$ cat src/rtl/instr_inject_pkg.sv
`default_nettype none
// ============================================================================
// Module  : instr_inject_pkg
// Brief   : Shared types for the external-instruction injection controller.
// Rev     : 1.0
// ============================================================================
package instr_inject_pkg;

   typedef enum logic [1:0] {
      IDLE   = 2'd0,
      INJECT = 2'd1,
      DRAIN  = 2'd2,
      DONE   = 2'd3
   } state_t;

   localparam logic [31:0] NOP_INSTR = 32'h0000_0013;

   typedef struct packed {
      logic        last;
      logic [31:0] instr;
   } inj_entry_t;

endpackage
`default_nettype wire

$ cat src/rtl/inject_fifo.sv
`default_nettype none
// ============================================================================
// Module  : inject_fifo
// Brief   : Instruction FIFO with a one-entry read-pointer rewind for replay.
// Rev     : 1.0
// ============================================================================
module inject_fifo
   import instr_inject_pkg::*;
#(
   parameter int DEPTH   = 8,
   parameter int RESERVE = 0
) (
   input  logic       clk,
   input  logic       reset,
   input  logic       push,
   input  inj_entry_t push_data,
   input  logic       pop,
   input  logic       rewind,
   output inj_entry_t head,
   output logic       empty,
   output logic       full
);

   localparam int AW = $clog2(DEPTH);
   localparam logic [AW:0] LIMIT = (AW+1)'(DEPTH - RESERVE);

   inj_entry_t    mem [DEPTH];
   logic [AW-1:0] wr_ptr;
   logic [AW-1:0] rd_ptr;
   logic [AW:0]   count;

   always_ff @(posedge clk) begin
      if (push) begin
         mem[wr_ptr] <= push_data;
      end
   end

   // Rewinding re-exposes the entry just popped; the reserved slot keeps it intact.
   always_ff @(posedge clk) begin
      if (!reset) begin
         wr_ptr <= '0;
         rd_ptr <= '0;
         count  <= '0;
      end else begin
         if (push) begin
            wr_ptr <= wr_ptr + AW'(1);
         end
         if (pop) begin
            rd_ptr <= rd_ptr + AW'(1);
         end else if (rewind) begin
            rd_ptr <= rd_ptr - AW'(1);
         end
         count <= count + (AW+1)'(push) - (AW+1)'(pop) + (AW+1)'(rewind);
      end
   end

   assign head  = mem[rd_ptr];
   assign empty = (count == '0);
   assign full  = (count >= LIMIT);

endmodule
`default_nettype wire

$ cat src/rtl/instr_inject_ctrl.sv
`default_nettype none
// ============================================================================
// Module  : instr_inject_ctrl
// Brief   : Feeds a buffered host program into the core's external fetch path,
//           then drains it with NOPs. Optional flush replay: INSTR_INJECT_FLUSH_REPLAY_EN.
// Rev     : 1.0
// ============================================================================
module instr_inject_ctrl
   import instr_inject_pkg::*;
#(
   parameter int          DEPTH      = 8,
   parameter int          DRAIN_NOPS = 5,
   parameter int          CNT_W      = 16,
   parameter logic [31:0] NOP        = NOP_INSTR
) (
   input  logic             clk,
   input  logic             reset,
   input  logic             start,
   input  logic             in_valid,
   output logic             in_ready,
   input  logic [31:0]      in_instr,
   input  logic             in_last,
   input  logic             fetch_stall,
   input  logic             fetch_flush,
   output logic             instr_mode,
   output logic [31:0]      instr_ext,
   output logic             busy,
   output logic             done,
   output logic [CNT_W-1:0] issued_cnt
);

`ifdef INSTR_INJECT_FLUSH_REPLAY_EN
   localparam bit REPLAY = 1'b1;
`else
   localparam bit REPLAY = 1'b0;
`endif
   localparam int RESERVE = REPLAY ? 1 : 0;
   localparam int NW      = (DRAIN_NOPS > 0) ? $clog2(DRAIN_NOPS + 1) : 1;

   state_t     state;
   state_t     state_nx;
   logic [NW-1:0] nop_cnt;
   logic       prev_issue;
   inj_entry_t head;
   inj_entry_t wr_entry;
   logic       fifo_empty;
   logic       fifo_full;
   logic       push;
   logic       issue;
   logic       rewind;

   assign wr_entry.last  = in_last;
   assign wr_entry.instr = in_instr;
   assign push = in_valid && in_ready;

   // A flush squashes whatever was issued last cycle; it is replayed instead of popping.
   assign rewind = REPLAY && fetch_flush && prev_issue &&
                   ((state == INJECT) || (state == DRAIN));
   assign issue  = (state == INJECT) && instr_mode && !fetch_stall &&
                   !fifo_empty && !rewind;

   inject_fifo #(
      .DEPTH   (DEPTH),
      .RESERVE (RESERVE)
   ) u_fifo (
      .clk       (clk),
      .reset     (reset),
      .push      (push),
      .push_data (wr_entry),
      .pop       (issue),
      .rewind    (rewind),
      .head      (head),
      .empty     (fifo_empty),
      .full      (fifo_full)
   );

   always_ff @(posedge clk) begin
      if (!reset) begin
         state <= IDLE;
      end else begin
         state <= state_nx;
      end
   end

   always_comb begin
      state_nx  = state;
      in_ready  = 1'b0;
      instr_ext = NOP;
      busy      = 1'b0;
      done      = 1'b0;
      case (state)
         IDLE: begin
            in_ready = !fifo_full;
            if (start) begin
               state_nx = INJECT;
            end
         end
         INJECT: begin
            in_ready = !fifo_full;
            busy     = 1'b1;
            if (!fifo_empty) begin
               instr_ext = head.instr;
            end
            if (issue && head.last) begin
               if (DRAIN_NOPS == 0) begin
                  state_nx = DONE;
               end else begin
                  state_nx = DRAIN;
               end
            end
         end
         DRAIN: begin
            busy = 1'b1;
            if (rewind) begin
               state_nx = INJECT;
            end else if (!fetch_stall && (nop_cnt == NW'(1))) begin
               state_nx = DONE;
            end
         end
         DONE: begin
            done = 1'b1;
            if (start) begin
               state_nx = INJECT;
            end
         end
         default: begin
            state_nx = IDLE;
         end
      endcase
      if (!reset) begin
         in_ready = 1'b0;
      end
   end

   always_ff @(posedge clk) begin
      if (!reset) begin
         instr_mode <= 1'b0;
         issued_cnt <= '0;
         nop_cnt    <= '0;
         prev_issue <= 1'b0;
      end else begin
         prev_issue <= issue;
         if ((state == IDLE) && start) begin
            instr_mode <= 1'b1;
         end
         if ((state == DONE) && start) begin
            issued_cnt <= '0;
         end else if (issue) begin
            if (issued_cnt != '1) begin
               issued_cnt <= issued_cnt + CNT_W'(1);
            end
         end else if (rewind) begin
            issued_cnt <= issued_cnt - CNT_W'(1);
         end
         if (issue && head.last) begin
            nop_cnt <= NW'(DRAIN_NOPS);
         end else if ((state == DRAIN) && !fetch_stall && (nop_cnt != '0)) begin
            nop_cnt <= nop_cnt - NW'(1);
         end
      end
   end

endmodule
`default_nettype wire

$ cat config.mk
export PLATFORM = asap7
export DESIGN_NAME = instr_inject_ctrl
export DESIGN_NICKNAME = d
export VERILOG_FILES = /design/src/rtl/instr_inject_pkg.sv /design/src/rtl/inject_fifo.sv /design/src/rtl/instr_inject_ctrl.sv
export SDC_FILE = /design/constraint.sdc
export NUM_CORES = 1
export LEC_CHECK = 0
export BUFFER_PORTS_ARGS = -buffer_cell BUFx2_ASAP7_75t_R
export CAP_MARGIN = 20
export CORE_AREA = 1.2 1.2 30.3 30.5
export CORNER = BC
export CTS_CLUSTER_DIAMETER = 25
export DETAILED_ROUTE_END_ITERATION = 7
export DIE_AREA = 0 0 31.5 31.7
export PLACE_DENSITY = 0.37
export SYNTH_ARGS = -nofsm -noshare
export SYNTH_HDL_FRONTEND = slang
export SYNTH_SLANG_ARGS = --single-unit
$ cat constraint.sdc
# times in ps, capacitances in fF
create_clock -name clk -period 390 [get_ports clk]
set_input_delay 78 -clock clk [delete_from_list [all_inputs] [get_ports clk]]
set_output_delay 78 -clock clk [all_outputs]
set_load 5 [all_outputs]
**Yosys cells after proc, flatten, opt, wreduce, memory -nomap -nowiden**

Memories as Yosys holds them, arrays and structs flattened. A register that Yosys moved wholly into a read port is not among the register bits.
Index checks and enable logic that the tools add are counted.
W data, S select, Z words.

- Input port bits: 39
- Memory bits (writable): 264
- Register bits after elaboration: 32
- Word-level logic and storage cells: 68
- Output and inout port bits: 52
- Memories kept: 1

- Bitwise logic cells: 1
- Reductions and logical operators: 24
- Equal/unequal tests: 8
- $add $sub $neg: 6
- $lt $le $gt $ge: 1
- Muxes and demuxes: 19

Memory list:

| memory | depth | width | read ports | clocked after Yosys merged registers in | wr ports | RTL line | RTL |
|---|---|---|---|---|---|---|---|
| u_fifo.mem | 8 | 33 | 1 | 1 | 1 | inject_fifo.sv:27 | `inj_entry_t mem [DEPTH];` |

Operators with widths:

| operator | count |
|---|---|
| $mux W32 | 2 |
| $mux W16 | 2 |
| $add A16 B1 Y16 const B | 1 |
| $ne A16 B16 Y1 const B | 1 |
| $mux W3 | 5 |
| $logic_and A1 B1 Y1 | 10 |
| $reduce_or A2 Y1 | 5 |
| $add A3 B1 Y3 const B | 2 |
| $mux W1 | 6 |
| $mux W2 | 3 |
| $pmux W2 S3 | 1 |
| $add A4 B1 Y4 | 1 |
| $eq A2 B2 Y1 const B | 2 |
| $ge A4 B4 Y1 const B | 1 |
| $logic_not A4 Y1 | 1 |
| $ne A2 B1 Y1 const B | 2 |
| $sub A4 B1 Y4 | 1 |
| $eq A3 B1 Y1 const B | 1 |
| $logic_not A1 Y1 | 3 |
| $reduce_and A3 Y1 | 1 |
| $reduce_bool A3 Y1 | 1 |
| $sub A3 B1 Y3 const B | 1 |
| $eq A2 B1 Y1 const B | 1 |
| $logic_not A2 Y1 | 1 |
| 4 further kinds | 4 |

**Depth between registers and ports, before layout**

Gate-level depths: netlist (run 1).

- Word-level depth: 7
- Gate-level depth with buffers: 11
- Gate-level depth less buffers: 9

**Cells and area by module**

Synthesis (run 1) repeated with hierarchy kept, for this count alone.

- Cells, all modules: 1,602
- Area, all modules: 203.231 um^2

By module, submodules not included:

| module | cells each | times used | seq. area each (um^2) | area an instance (um^2) |
|---|---|---|---|---|
| inject_fifo | 1,410 | 1 | 80.773 | 180.223 |
| instr_inject_ctrl | 192 | 1 | 6.415 | 23.007 |

**Worst setup path after synthesis (run 1)**

Ideal clock, no wire load.

- Path kind: input-to-reg
- Start: input port fetch_stall
- End: register u_fifo.count[2]
- Data required time: 375.0 ps
- Cell stages on the path: 9
- Library setup time: 15.0 ps
- Data arrival time: 256.4 ps
- Path buffers: 1
- Setup slack: 118.6 ps
- Cell sequence: OR5x2 > BUFx6f > XNOR2x2 > INVx1 > NAND2x1 > FAx1 > XNOR2x2 > XNOR2x2 > AND2x2

- Longest elaborated chain between the ends: 4

RTL lines:

| item | RTL line | RTL |
|---|---|---|
| start: declaration | instr_inject_ctrl.sv:23 | `input logic fetch_stall,` |
| $logic_not A1 Y1 | instr_inject_ctrl.sv:59 | `assign issue = (state == INJECT) && instr_mode && !fetch_stall &&` |
| $logic_and A1 B1 Y1 (2 in series) | instr_inject_ctrl.sv:59 |  |
| $sub A4 B1 Y4 | inject_fifo.sv:53 | `count <= count + (AW+1)'(push) - (AW+1)'(pop) + (AW+1)'(rewind);` |
| end signal: assignment | inject_fifo.sv:53 |  |
| end: declaration | inject_fifo.sv:30 | `logic [AW:0] count;` |

Every way passes these cells.
A chain may end at the register's enable or synchronous reset.

==> metrics.md, run 1 <==
| Metric | Value |
|---|---|
| Die width | about 32 um |
| Routed vias/inst | 6.82 |
| Period utilization | 0.957 |
| Total number of vias | approximately 13,000 |
| Max Cap Violations | 0 |
| DRC | 0 |
| GR Overflow Total | 0 |
| Setup TNS | 0 ps |
| FILL cells | about 3,700 |
| Post-detailed-routing wire length | 4690 um |
| Core area | 839 um^2 |
| Most used cell, CP | BUFx6f |
| Peak VDD IR | 4.50 mV |
| Crit path cell chain | BUFx6f > BUFx6f > OA211x2 > OR3x1 > AND3x1 > BUFx2 |
| Clock Path Buffers | 3 |
| CP delay by family, top | buffers and inverters |
| Final #Nets | ~1,700 |
| Final ANT Viol Nets | 0 |
| Worst-path clk slew | about 17 ps |
| # diodes | 0 |
| # rows | approximately 110 |
| Final setup viols | 0 |
| Register area | ~87 um^2 |
| Clock Latency Late Sink | about 68 ps |
| Tmin final | between 300 and 400 ps |
| Critical Path Max Stage Delay | between 50 and 60 ps |
| Post-synth ARST share | 0 |
| Distinct cells, synth | 36 |
| Area of the multi-input gates | 97.0 um^2 |
| Mapped Avg Cell Area | roughly 0.13 um^2 |
| Crit Path Max Fanout | 60 |
| Cells after Synth | around 1,600 |
| CTS tree | built |
| Starting density of the core | 0.240 |
| Max_slew headroom | 0.678 |
| Root Buffer | BUFx8 |
| Final Max Slew Viols | 0 |
| Global-route wire length before repair | approximately 7000 um |
| Final hold vios | 0 |
| #FFs+latches synth | around 300 |
| I/O pins | slightly above 90 |
| CP Class | reg2out |
| Clock Skew | approximately 5.9 ps |
| Arr. time, crit path | 295 ps |
| Largest net degree at the start of global routing | just under 80 |
| Inserted Clock Buffers | 18 |
| Sequential share of the synthesized area | 0.433 |
| CP Launch Type | flip-flop |
| Dpl hpwl | around 2800 um |
| Crit path required time | roughly 310 ps |
| Crit end category | primary output |
| Vias in the first global route | around 12,000 |
| Total GRT Usage | 0.0552 |
| RSZ-0062 raised after global routing | no |
| Worst Tran Pin Value | ~100 ps |
| Pleak | ~0.15 uW |
| YS warnings | 1 |
| Die height | roughly 32 um |
| Mapped cell area | around 200 um^2 |
| Share of cells above drive strength 1 | 0.276 |
| H-tree depth | 1 |
| Main flop type after synthesis | DFFHQNx1 |
| Status | completed |
| Worst path slowest cell | DFFHQNx3 |
| Syn Nets | about 1,600 |
| Min-delay worst type | in2reg |
| P&R area growth vs syn | 8.73% |
| Utilization after layout | 0.261 |
| DRT iter0 DRCs | a little under 200 |
| Fmax | 2680 MHz |
| CTS sink count | 299 |
| PwrDens | 13,400 nW/um^2 |
| Die ar. | 999 um^2 |
| Buf+Inv Stages, Crit Path | 3 |
| Port Buffers | 89 |
| Gp weighted congestion | ~0.51 |
| 1st-pass router iterations | 4 |
| Drt wl/cell | ~2.5 um |
[state kept, by name, indices dropped and copies added, names as in the netlist, named ones only]
register / cells
instr_mode: 1
u_fifo.count: 4
state: 2
u_fifo.rd_ptr: 3
issued_cnt: 16
u_fifo.mem: 264
nop_cnt: 3
u_fifo.wr_ptr: 3
[cells in the mapped netlist, types with 2 or more instances]
cell type,n,area (um^2)
BUFx12f,2,0.525
NOR3x1,2,0.321
AO21x1,179,15.7
DFFHQNx1,299,87.2
AND4x1,5,0.510
OR4x1,5,0.510
BUFx3,17,1.49
XOR2x2,3,0.481
NAND2x1,235,20.6
AND2x2,14,1.22
XNOR2x1,2,0.350
OA21x2,102,10.4
OR3x2,3,0.306
AO211x2,2,0.467
AND3x1,43,3.76
AOI21x1,6,0.700
BUFx6f,14,2.04
INVx1,162,7.09
AND2x4,2,0.292
AO31x2,2,0.467
OR3x1,78,6.82
OR2x2,5,0.437
NOR2x1,169,14.8
OAI21x1,8,0.933
BUFx2,80,5.83
OA211x2,139,16.2
XNOR2x2,5,0.802
[routing by layer]
metal / wire length (um) / GRT usage
M5: 138 / 0.0124
M7: 0 / 0
M6: 0 / 0
M4: 214 / 0.0101
M2: 2160 / 0.136
M3: 2180 / 0.110
[power breakdown]
group | switching, uW | internal [uW]
Combinational | 183 | 261
Sequential | 101 | 1370
Clock | 447 | 576
[timing repair]
action	in CTS	in global routing
hold buffers	0	0
setup endpoints to repair	0	7
setup buffers	0	4
gates resized for setup	0	0
[area by class of cell]
type | count | share of cell area
multi-input combinational | 1015 | 0.443
sequential | 299 | 0.398
clock inverter | 4 | 0.00147
tap | 268 | 0.0357
clock buffer | 28 | 0.0361
timing repair buffer | 131 | 0.0525
inverter | 163 | 0.0326
[logic make-up (layout without fill, tap and decap cells)]
group,Yosys count,after routing,synth area share
xor gates and xnor gates,10,10,0.00811
adders and majority gates,1,1,0.00101
and+or+nand+nor,566,566,0.249
buffers and inverters,278,326,0.0857
DFF,299,299,0.433
AOI/OAI and AO/OA,438,438,0.223
[path summary, 6_finish.rpt]
| check | startpoint | to | slack [ps] | depth (start not counted) |
|---|---|---|---|---|
| min | in_instr[7] | u_fifo.mem[5][7] | 31 | 2 |
| min reg2reg | u_fifo.mem[7][21] | u_fifo.mem[7][21] | 45 | 2 |
| max | flip-flop | instr_ext[21] | 17 | 6 |
| max reg2reg | state[1] | u_fifo.mem[1][20] | 112 | 7 |
[cell usage in the layout, fill, tap and decap left out, drive strengths merged]
cell type,synthesis,layout
OR2,5,5
NOR3,2,2
BUF,115,159
OA21,102,102
AO211,2,2
DFFHQN,299,299
OR3,81,81
AND4,6,6
AO31,2,2
AO21,179,179
AND5,1,1
OR5,2,2
XOR2,3,3
INV,163,167
FA,1,1
AND2,16,16
NOR2,169,169
AOI21,6,6
XNOR2,7,7
OA211,139,139
OR4,5,5
NAND2,235,235
OAI21,8,8
AND3,44,44
[stage by stage]
step                      hold slack [ps]  instances  power, uW  worst slack [ps]  area [um^2]
after global placement               45.0       1872       1960              71.9          210
after CTS                            26.4       1904       2970              12.7          219
final                                30.9       1908       2940              16.7          219
after detailed placement             44.8       1872       1960              72.5          210
after floorplan                      43.6       1592       1890               119          201
after global routing                 27.0       1908       3030              3.86          219
Note: power is estimated with default switching activity, not from simulation.
==> run 2, diff against run 1 <==
CORE_AREA = 1.2 1.2 21.6 21.8   (was 1.2 1.2 30.3 30.5)
DIE_AREA = 0 0 22.8 23   (was 0 0 31.5 31.7)
PLACE_DENSITY = 0.64   (was 0.37)
==> metrics.md, run 2 (same netlist as run 1, synthesis figures left out) <==
| Metric | Value |
|---|---|
| Status | completed |
| Crit path required time | 312 ps (about the same) |
| Placed instance count | 1,748 (-6.6%) |
| Clock Path Buffers | 3 (unchanged) |
| Hold_sp | start |
| FILL cells | 2,203 (-41%) |
| Share of cells above drive strength 1 | 0.287 (+0.0104) |
| Die ar. | 524 um^2 (-47%) |
| H-tree depth | 2 (+1) |
| Hold Path Sink | state[1] |
| CP Class | reg2out |
| PwrDens | 13,700 nW/um^2 (+2.1%) |
| Hold_ws | 27.0 ps (-3.94 ps) |
| Min-delay worst type | in2reg |
| Area after DPL | 206 um^2 (-2.1%) |
| Inserted Clock Buffers | 37 (+19) |
| Max Cap Violations | 0 (unchanged) |
| # rows | 75 (-30%) |
| DRT iter0 DRCs | 272 (+41%) |
| Reg2Reg Depth | 6 (-1) |
| Die width | 22.8 um (-28%) |
| Max_slew headroom | 0.558 (-0.120) |
| # diodes | 0 (unchanged) |
| Worst R2R Start | state[1] |
| Most frequent cells in the layout | DFFHQNx1 (297), NAND2x1 (235), AO21x1 (179) |
| Clock Skew | 4.65 ps (-1.30 ps) |
| Final hold vios | 0 (unchanged) |
| CTS tree | built |
| Commonest non-fill, non-tap cell in the layout | DFFHQNx1 |
| Fmax | 2680 MHz (about the same) |
| Starting density of the core | 0.488 (+0.249) |
| Final Max Slew Viols | 0 (unchanged) |
| Setup TNS | 0 ps (unchanged) |
| Pleak | 0.147 uW (-1.2%) |
| Final #Nets | 1,678 (+0.60%) |
| CP Launch Type | flip-flop |
| Core area | 412 um^2 (-51%) |
| Root Buffer | BUFx4 |
| Max reg flops | 264 (unchanged) |
| RSZ-0062 raised after global routing | no |
| Largest net degree at the start of global routing | 83 (+7.8%) |
| Crit Path Max Fanout | 50 (-17%) |
| Final ANT Viol Nets | 0 (unchanged) |
| Arr. time, crit path | 296 ps (about the same) |
| CTS sink count | 299 (unchanged) |
| Post-cts resize count | 0 (unchanged) |
| Global-route wire length before repair | 5990 um (-14%) |
| P&R area growth vs syn | 7.33% |
| 1st-pass router iterations | 4 (unchanged) |
| M4 WL | 288 um (+35%) |
| Clock Latency Late Sink | 73 ps (+5 ps) |
| Post-detailed-routing wire length | 3840 um (-18%) |
| Total GRT Usage | 0.0863 (+0.0310) |
| GR Overflow Total | 0 (unchanged) |
| Die height | 23 um (-27%) |
| I/O pins | 91 (unchanged) |
| Gp weighted congestion | 0.523 (+2.6%) |
| Top Registers | u_fifo.mem (264), issued_cnt (16), u_fifo.count (4) |
| Dpl hpwl | 2260 um (-20%) |
| Period utilization | 0.958 (about the same) |
| Worst reg2reg path endpoint | u_fifo.mem[7][20] |
| Crit end category | primary output |
| Vias in the first global route | 11,702 (-1.2%) |
| Finished Layout Cells | 1,814 (-4.9%) |
| Top layer in use | M5 |
| Total number of vias | 13,208 (+1.4%) |
| Hold path depth | 3 (+1) |
| Worst Tran Pin Value | 141 ps (+38.4 ps) |
| Port Buffers | 89 (unchanged) |
| Drt wl/cell | 2.12 um (-14%) |
| Routed vias/inst | 7.28 (+6.7%) |
| DRT M2 WL | 1680 um (-22%) |
| Tmin final | 374 ps (+0.215 ps) |
| Reg2reg setup slack | 94 ps (-18 ps) |
| Top reg by flops | u_fifo.mem |
| Final instance area | 216 um^2 (-1.3%) |
| Total chip power | 2960 uW (+0.80%) |
| Peak VDD IR | 3.66 mV (-19%) |
| Detail Route M3 WL | 1750 um (-20%) |
| Final setup viols | 0 (unchanged) |
| DRC | 0 (unchanged) |
| Worst-path clk slew | 12 ps (-5 ps) |
## run 2: how the worst max path moves through the flow
| stage | start | end | slack, ps | cells after the start |
|---|---|---|---|---|
| floorplan | fetch_stall | u_fifo.count[2] | 119 | 9 |
| global placement | reset | u_fifo.mem[7][1] | 67 | 7 |
| detailed placement | reset | u_fifo.mem[7][32] | 64 | 7 |
| CTS | flip-flop | instr_ext[19] | 13 | 5 |
| global route | flip-flop | instr_ext[0] | 8 | 5 |
| finish | flip-flop | instr_ext[14] | 16 | 5 |
## run 2: metrics by stage
step,setup WS [ps],util
6_report,16.4,0.524
5_1_grt,7.62,0.524
4_1_cts,13.5,0.524
3_5_place_dp,63.8,0.500
3_3_place_gp,66.7,0.500
2_1_floorplan,119,-
## run 2: power breakdown
part / total (uW) / switching, uW / internal (uW)
Combinational: 441 / 182 / 259
Sequential: 1480 / 102 / 1370
Clock: 1050 / 432 / 613
Total: 2960 / 716 / 2250
## run 2: cell type report
type | instances | area [um^2] | share of cell area
Multi-Input combinational cell | 1015 | 97.0 | 0.449
Sequential cell | 299 | 87.2 | 0.404
Timing Repair Buffer | 122 | 10.4 | 0.0480
Clock buffer | 63 | 9.56 | 0.0443
Inverter | 163 | 7.14 | 0.0331
Tap cell | 150 | 4.37 | 0.0202
Clock inverter | 2 | 0.423 | 0.00196
## run 2: critical path, cell delays in order, from the launching register on
cell	delay, ps
DFFHQNx3	66
BUFx6f	28
OA211x2	43
OR3x1	22
AND3x1	13
BUFx2	19
## run 2: timing repair
| item | 4_1_cts | 5_1_grt |
|---|---|---|
| setup endpoints to repair | 0 | 5 |
| setup buffers | 0 | 1 |
| hold buffers | 0 | 0 |
## run 2: metal layers
| layer | global-route usage | vias to the layer above |
|---|---|---|
| M7 | 0 | - |
| M6 | 0 | 0 |
| M5 | 0.0234 | 0 |
| M4 | 0.0224 | 114 |
| M3 | 0.164 | 492 |
| M2 | 0.212 | 7255 |
| M1 | - | 5347 |
==> run 3, diff against run 2 <==
clock period = 410 ps   (was 390 ps; I/O delays follow)
==> metrics.md, run 3 (same netlist as run 1, synthesis figures left out) <==
| Metric | Value |
|---|---|
| Status | completed |
| Die width | 22.8 um (unchanged) |
| Vias in the first global route | 11,645 (-0.49%) |
| GR Overflow Total | 0 (unchanged) |
| Crit Path Max Fanout | 72 (+44%) |
| Total GRT Usage | 0.0843 (-0.00194) |
| Cts-stage hold buffer count | 0 (unchanged) |
| Setup bufs post-CTS | 0 (unchanged) |
| Pleak | 0.144 uW (-1.5%) |
| Drt wl/cell | 2.08 um (-1.7%) |
| Final #Nets | 1,670 (-0.48%) |
| Worst-path clk slew | 12 ps (about the same) |
| Total number of vias | 13,078 (-0.98%) |
| Core area | 412 um^2 (unchanged) |
| Area of the multi-input gates | 97.0 um^2 (unchanged) |
| DRT iter0 DRCs | 319 (+17%) |
| Die height | 23 um (unchanged) |
| Share of cells above drive strength 1 | 0.284 (-0.00301) |
| Period utilization | 0.963 |
| Pint | 2090 uW (-6.9%) |
| Gp weighted congestion | 0.526 (+0.63%) |
| Reg2Reg Depth | 6 (unchanged) |
| Post-detailed-routing wire length | 3760 um (-2.1%) |
| Final ANT Viol Nets | 0 (unchanged) |
| Sequential Power Share | 0.509 (+0.011) |
| Reg2reg setup slack | 123 ps (+29 ps) |
| Hold path depth | 2 (-1) |
| Final instance area | 214 um^2 (-0.76%) |
| I/O pins | 91 (unchanged) |
| Max Cap Violations | 0 (unchanged) |
| Fmax | approximately 2500 MHz |
| P&R area growth vs syn | 6.52% |
| # rows | 75 (unchanged) |
| Gate power share | 0.151 (+0.002) |
| Top reg by flops | u_fifo.mem |
| FILL cells | 2,182 (-0.95%) |
| Arr. time, crit path | 313 ps (+17 ps) |
| Final Max Slew Viols | 0 (unchanged) |
| Crit path required time | 328 ps (+16 ps) |
| Top Registers | u_fifo.mem (264), issued_cnt (16), u_fifo.count (4) |
| Dpl hpwl | 2200 um (-2.5%) |
| Sw Ratio | 0.241 (-0.000751) |
| H-tree depth | 2 (unchanged) |
| Inserted Clock Buffers | 36 (-2.7%) |
| Peak VDD IR | 3.62 mV (-1.2%) |
| Root Buffer | BUFx4 |
| Starting density of the core | 0.488 (unchanged) |
| Worst Tran Pin Value | 151 ps (+9.46 ps) |
| Post-cts resize count | 0 (unchanged) |
| Clock Path Buffers | 3 (unchanged) |
| Global-route wire length before repair | 5860 um (-2.1%) |
| Largest net degree at the start of global routing | 73 (-12%) |
| PwrDens | 12,900 nW/um^2 (-6.2%) |
| Routed vias/inst | 7.24 (-0.60%) |
| Crit end category | primary output |
| CTS sink count | 299 (unchanged) |
| Tmin final | a little under 400 ps |
| Setup TNS | 0 ps (unchanged) |
| DRC | 0 (unchanged) |
| CP Launch Type | flip-flop |
| Final setup viols | 0 (unchanged) |
| CP Class | reg2out |
| Clock share of power | 0.339 (-0.014) |
| Net Switching | 664 uW (-7.2%) |
| Min-delay worst type | in2reg |
| Clock Latency Late Sink | 73 ps (about the same) |
| Utilization after layout | 0.520 (-0.00396) |
| Most frequent cells in the layout | DFFHQNx1 (297), NAND2x1 (235), AO21x1 (179) |
| Clock Skew | 5.55 ps (+0.905 ps) |
| RSZ-0062 raised after global routing | no |
| 1st-pass router iterations | 4 (unchanged) |
| CTS tree | built |
| # diodes | 0 (unchanged) |
| Register area | 87.2 um^2 (unchanged) |
| Area after DPL | 205 um^2 (-0.34%) |
| Max reg flops | 264 (unchanged) |
| Max_slew headroom | 0.529 (-0.0296) |
| Die ar. | 524 um^2 (unchanged) |
| Port Buffers | 89 (unchanged) |
| Commonest non-fill, non-tap cell in the layout | DFFHQNx1 |
| Final hold vios | 0 (unchanged) |
==> run 3: routing by layer <==
| layer | GRT usage | routed length [um] | part of all wire |
|---|---|---|---|
| M2 | 0.199 | 1620 | 0.43 |
| M3 | 0.165 | 1750 | 0.47 |
| M4 | 0.0263 | 262 | 0.070 |
| M5 | 0.0214 | 124 | 0.033 |
| M6 | 0 | 0 | 0 |
| M7 | 0 | 0 | 0 |
==> run 3: critical path, stage by stage, from the launching register on <==
cell and delay (ps):
DFFHQNx3 61, BUFx6f 31, OA211x2 49, OR3x1 21, AND3x1 13, BUFx2 20
==> run 3: power groups by stage <==
stage          sequential (uW)  clock [uW]  combinational (uW)
4_1_cts                   1400         949                 418
3_5_place_dp              1440           0                 415
2_1_floorplan             1430           0                 370
5_1_grt                   1410         987                 440
6_report                  1400         936                 417
3_3_place_gp              1440           0                 413
==> run 3: through the flow <==
| step | worst slack, ps | hold WS (ps) | cells | total power, uW |
|---|---|---|---|---|
| after floorplan | 135 | 43.6 | 1592 | 1800 |
| after global placement | 81.3 | 44.6 | 1742 | 1850 |
| after detailed placement | 80.0 | 44.8 | 1742 | 1850 |
| after CTS | 20.3 | 27.3 | 1807 | 2770 |
| after global routing | 2.05 | 25.5 | 1807 | 2840 |
| final | 15.2 | 31.4 | 1807 | 2760 |
==> run 3: final timing paths <==
| path | from | end |
|---|---|---|
| max | flip-flop | instr_ext[19] |
| min | in_instr[25] | u_fifo.mem[2][25] |
| max reg2reg | state[1] | u_fifo.mem[4][0] |
| min reg2reg | u_fifo.mem[3][16] | u_fifo.mem[3][16] |
==> run 3: cell type report <==
| type | instances | share of cell area |
|---|---|---|
| multi-input cells | 1015 | 0.452 |
| inverters | 163 | 0.0333 |
| clock inverters | 1 | 0.000476 |
| flip-flops and latches | 299 | 0.407 |
| repair buffers | 115 | 0.0444 |
| well taps | 150 | 0.0204 |
| clock buffers | 64 | 0.0424 |
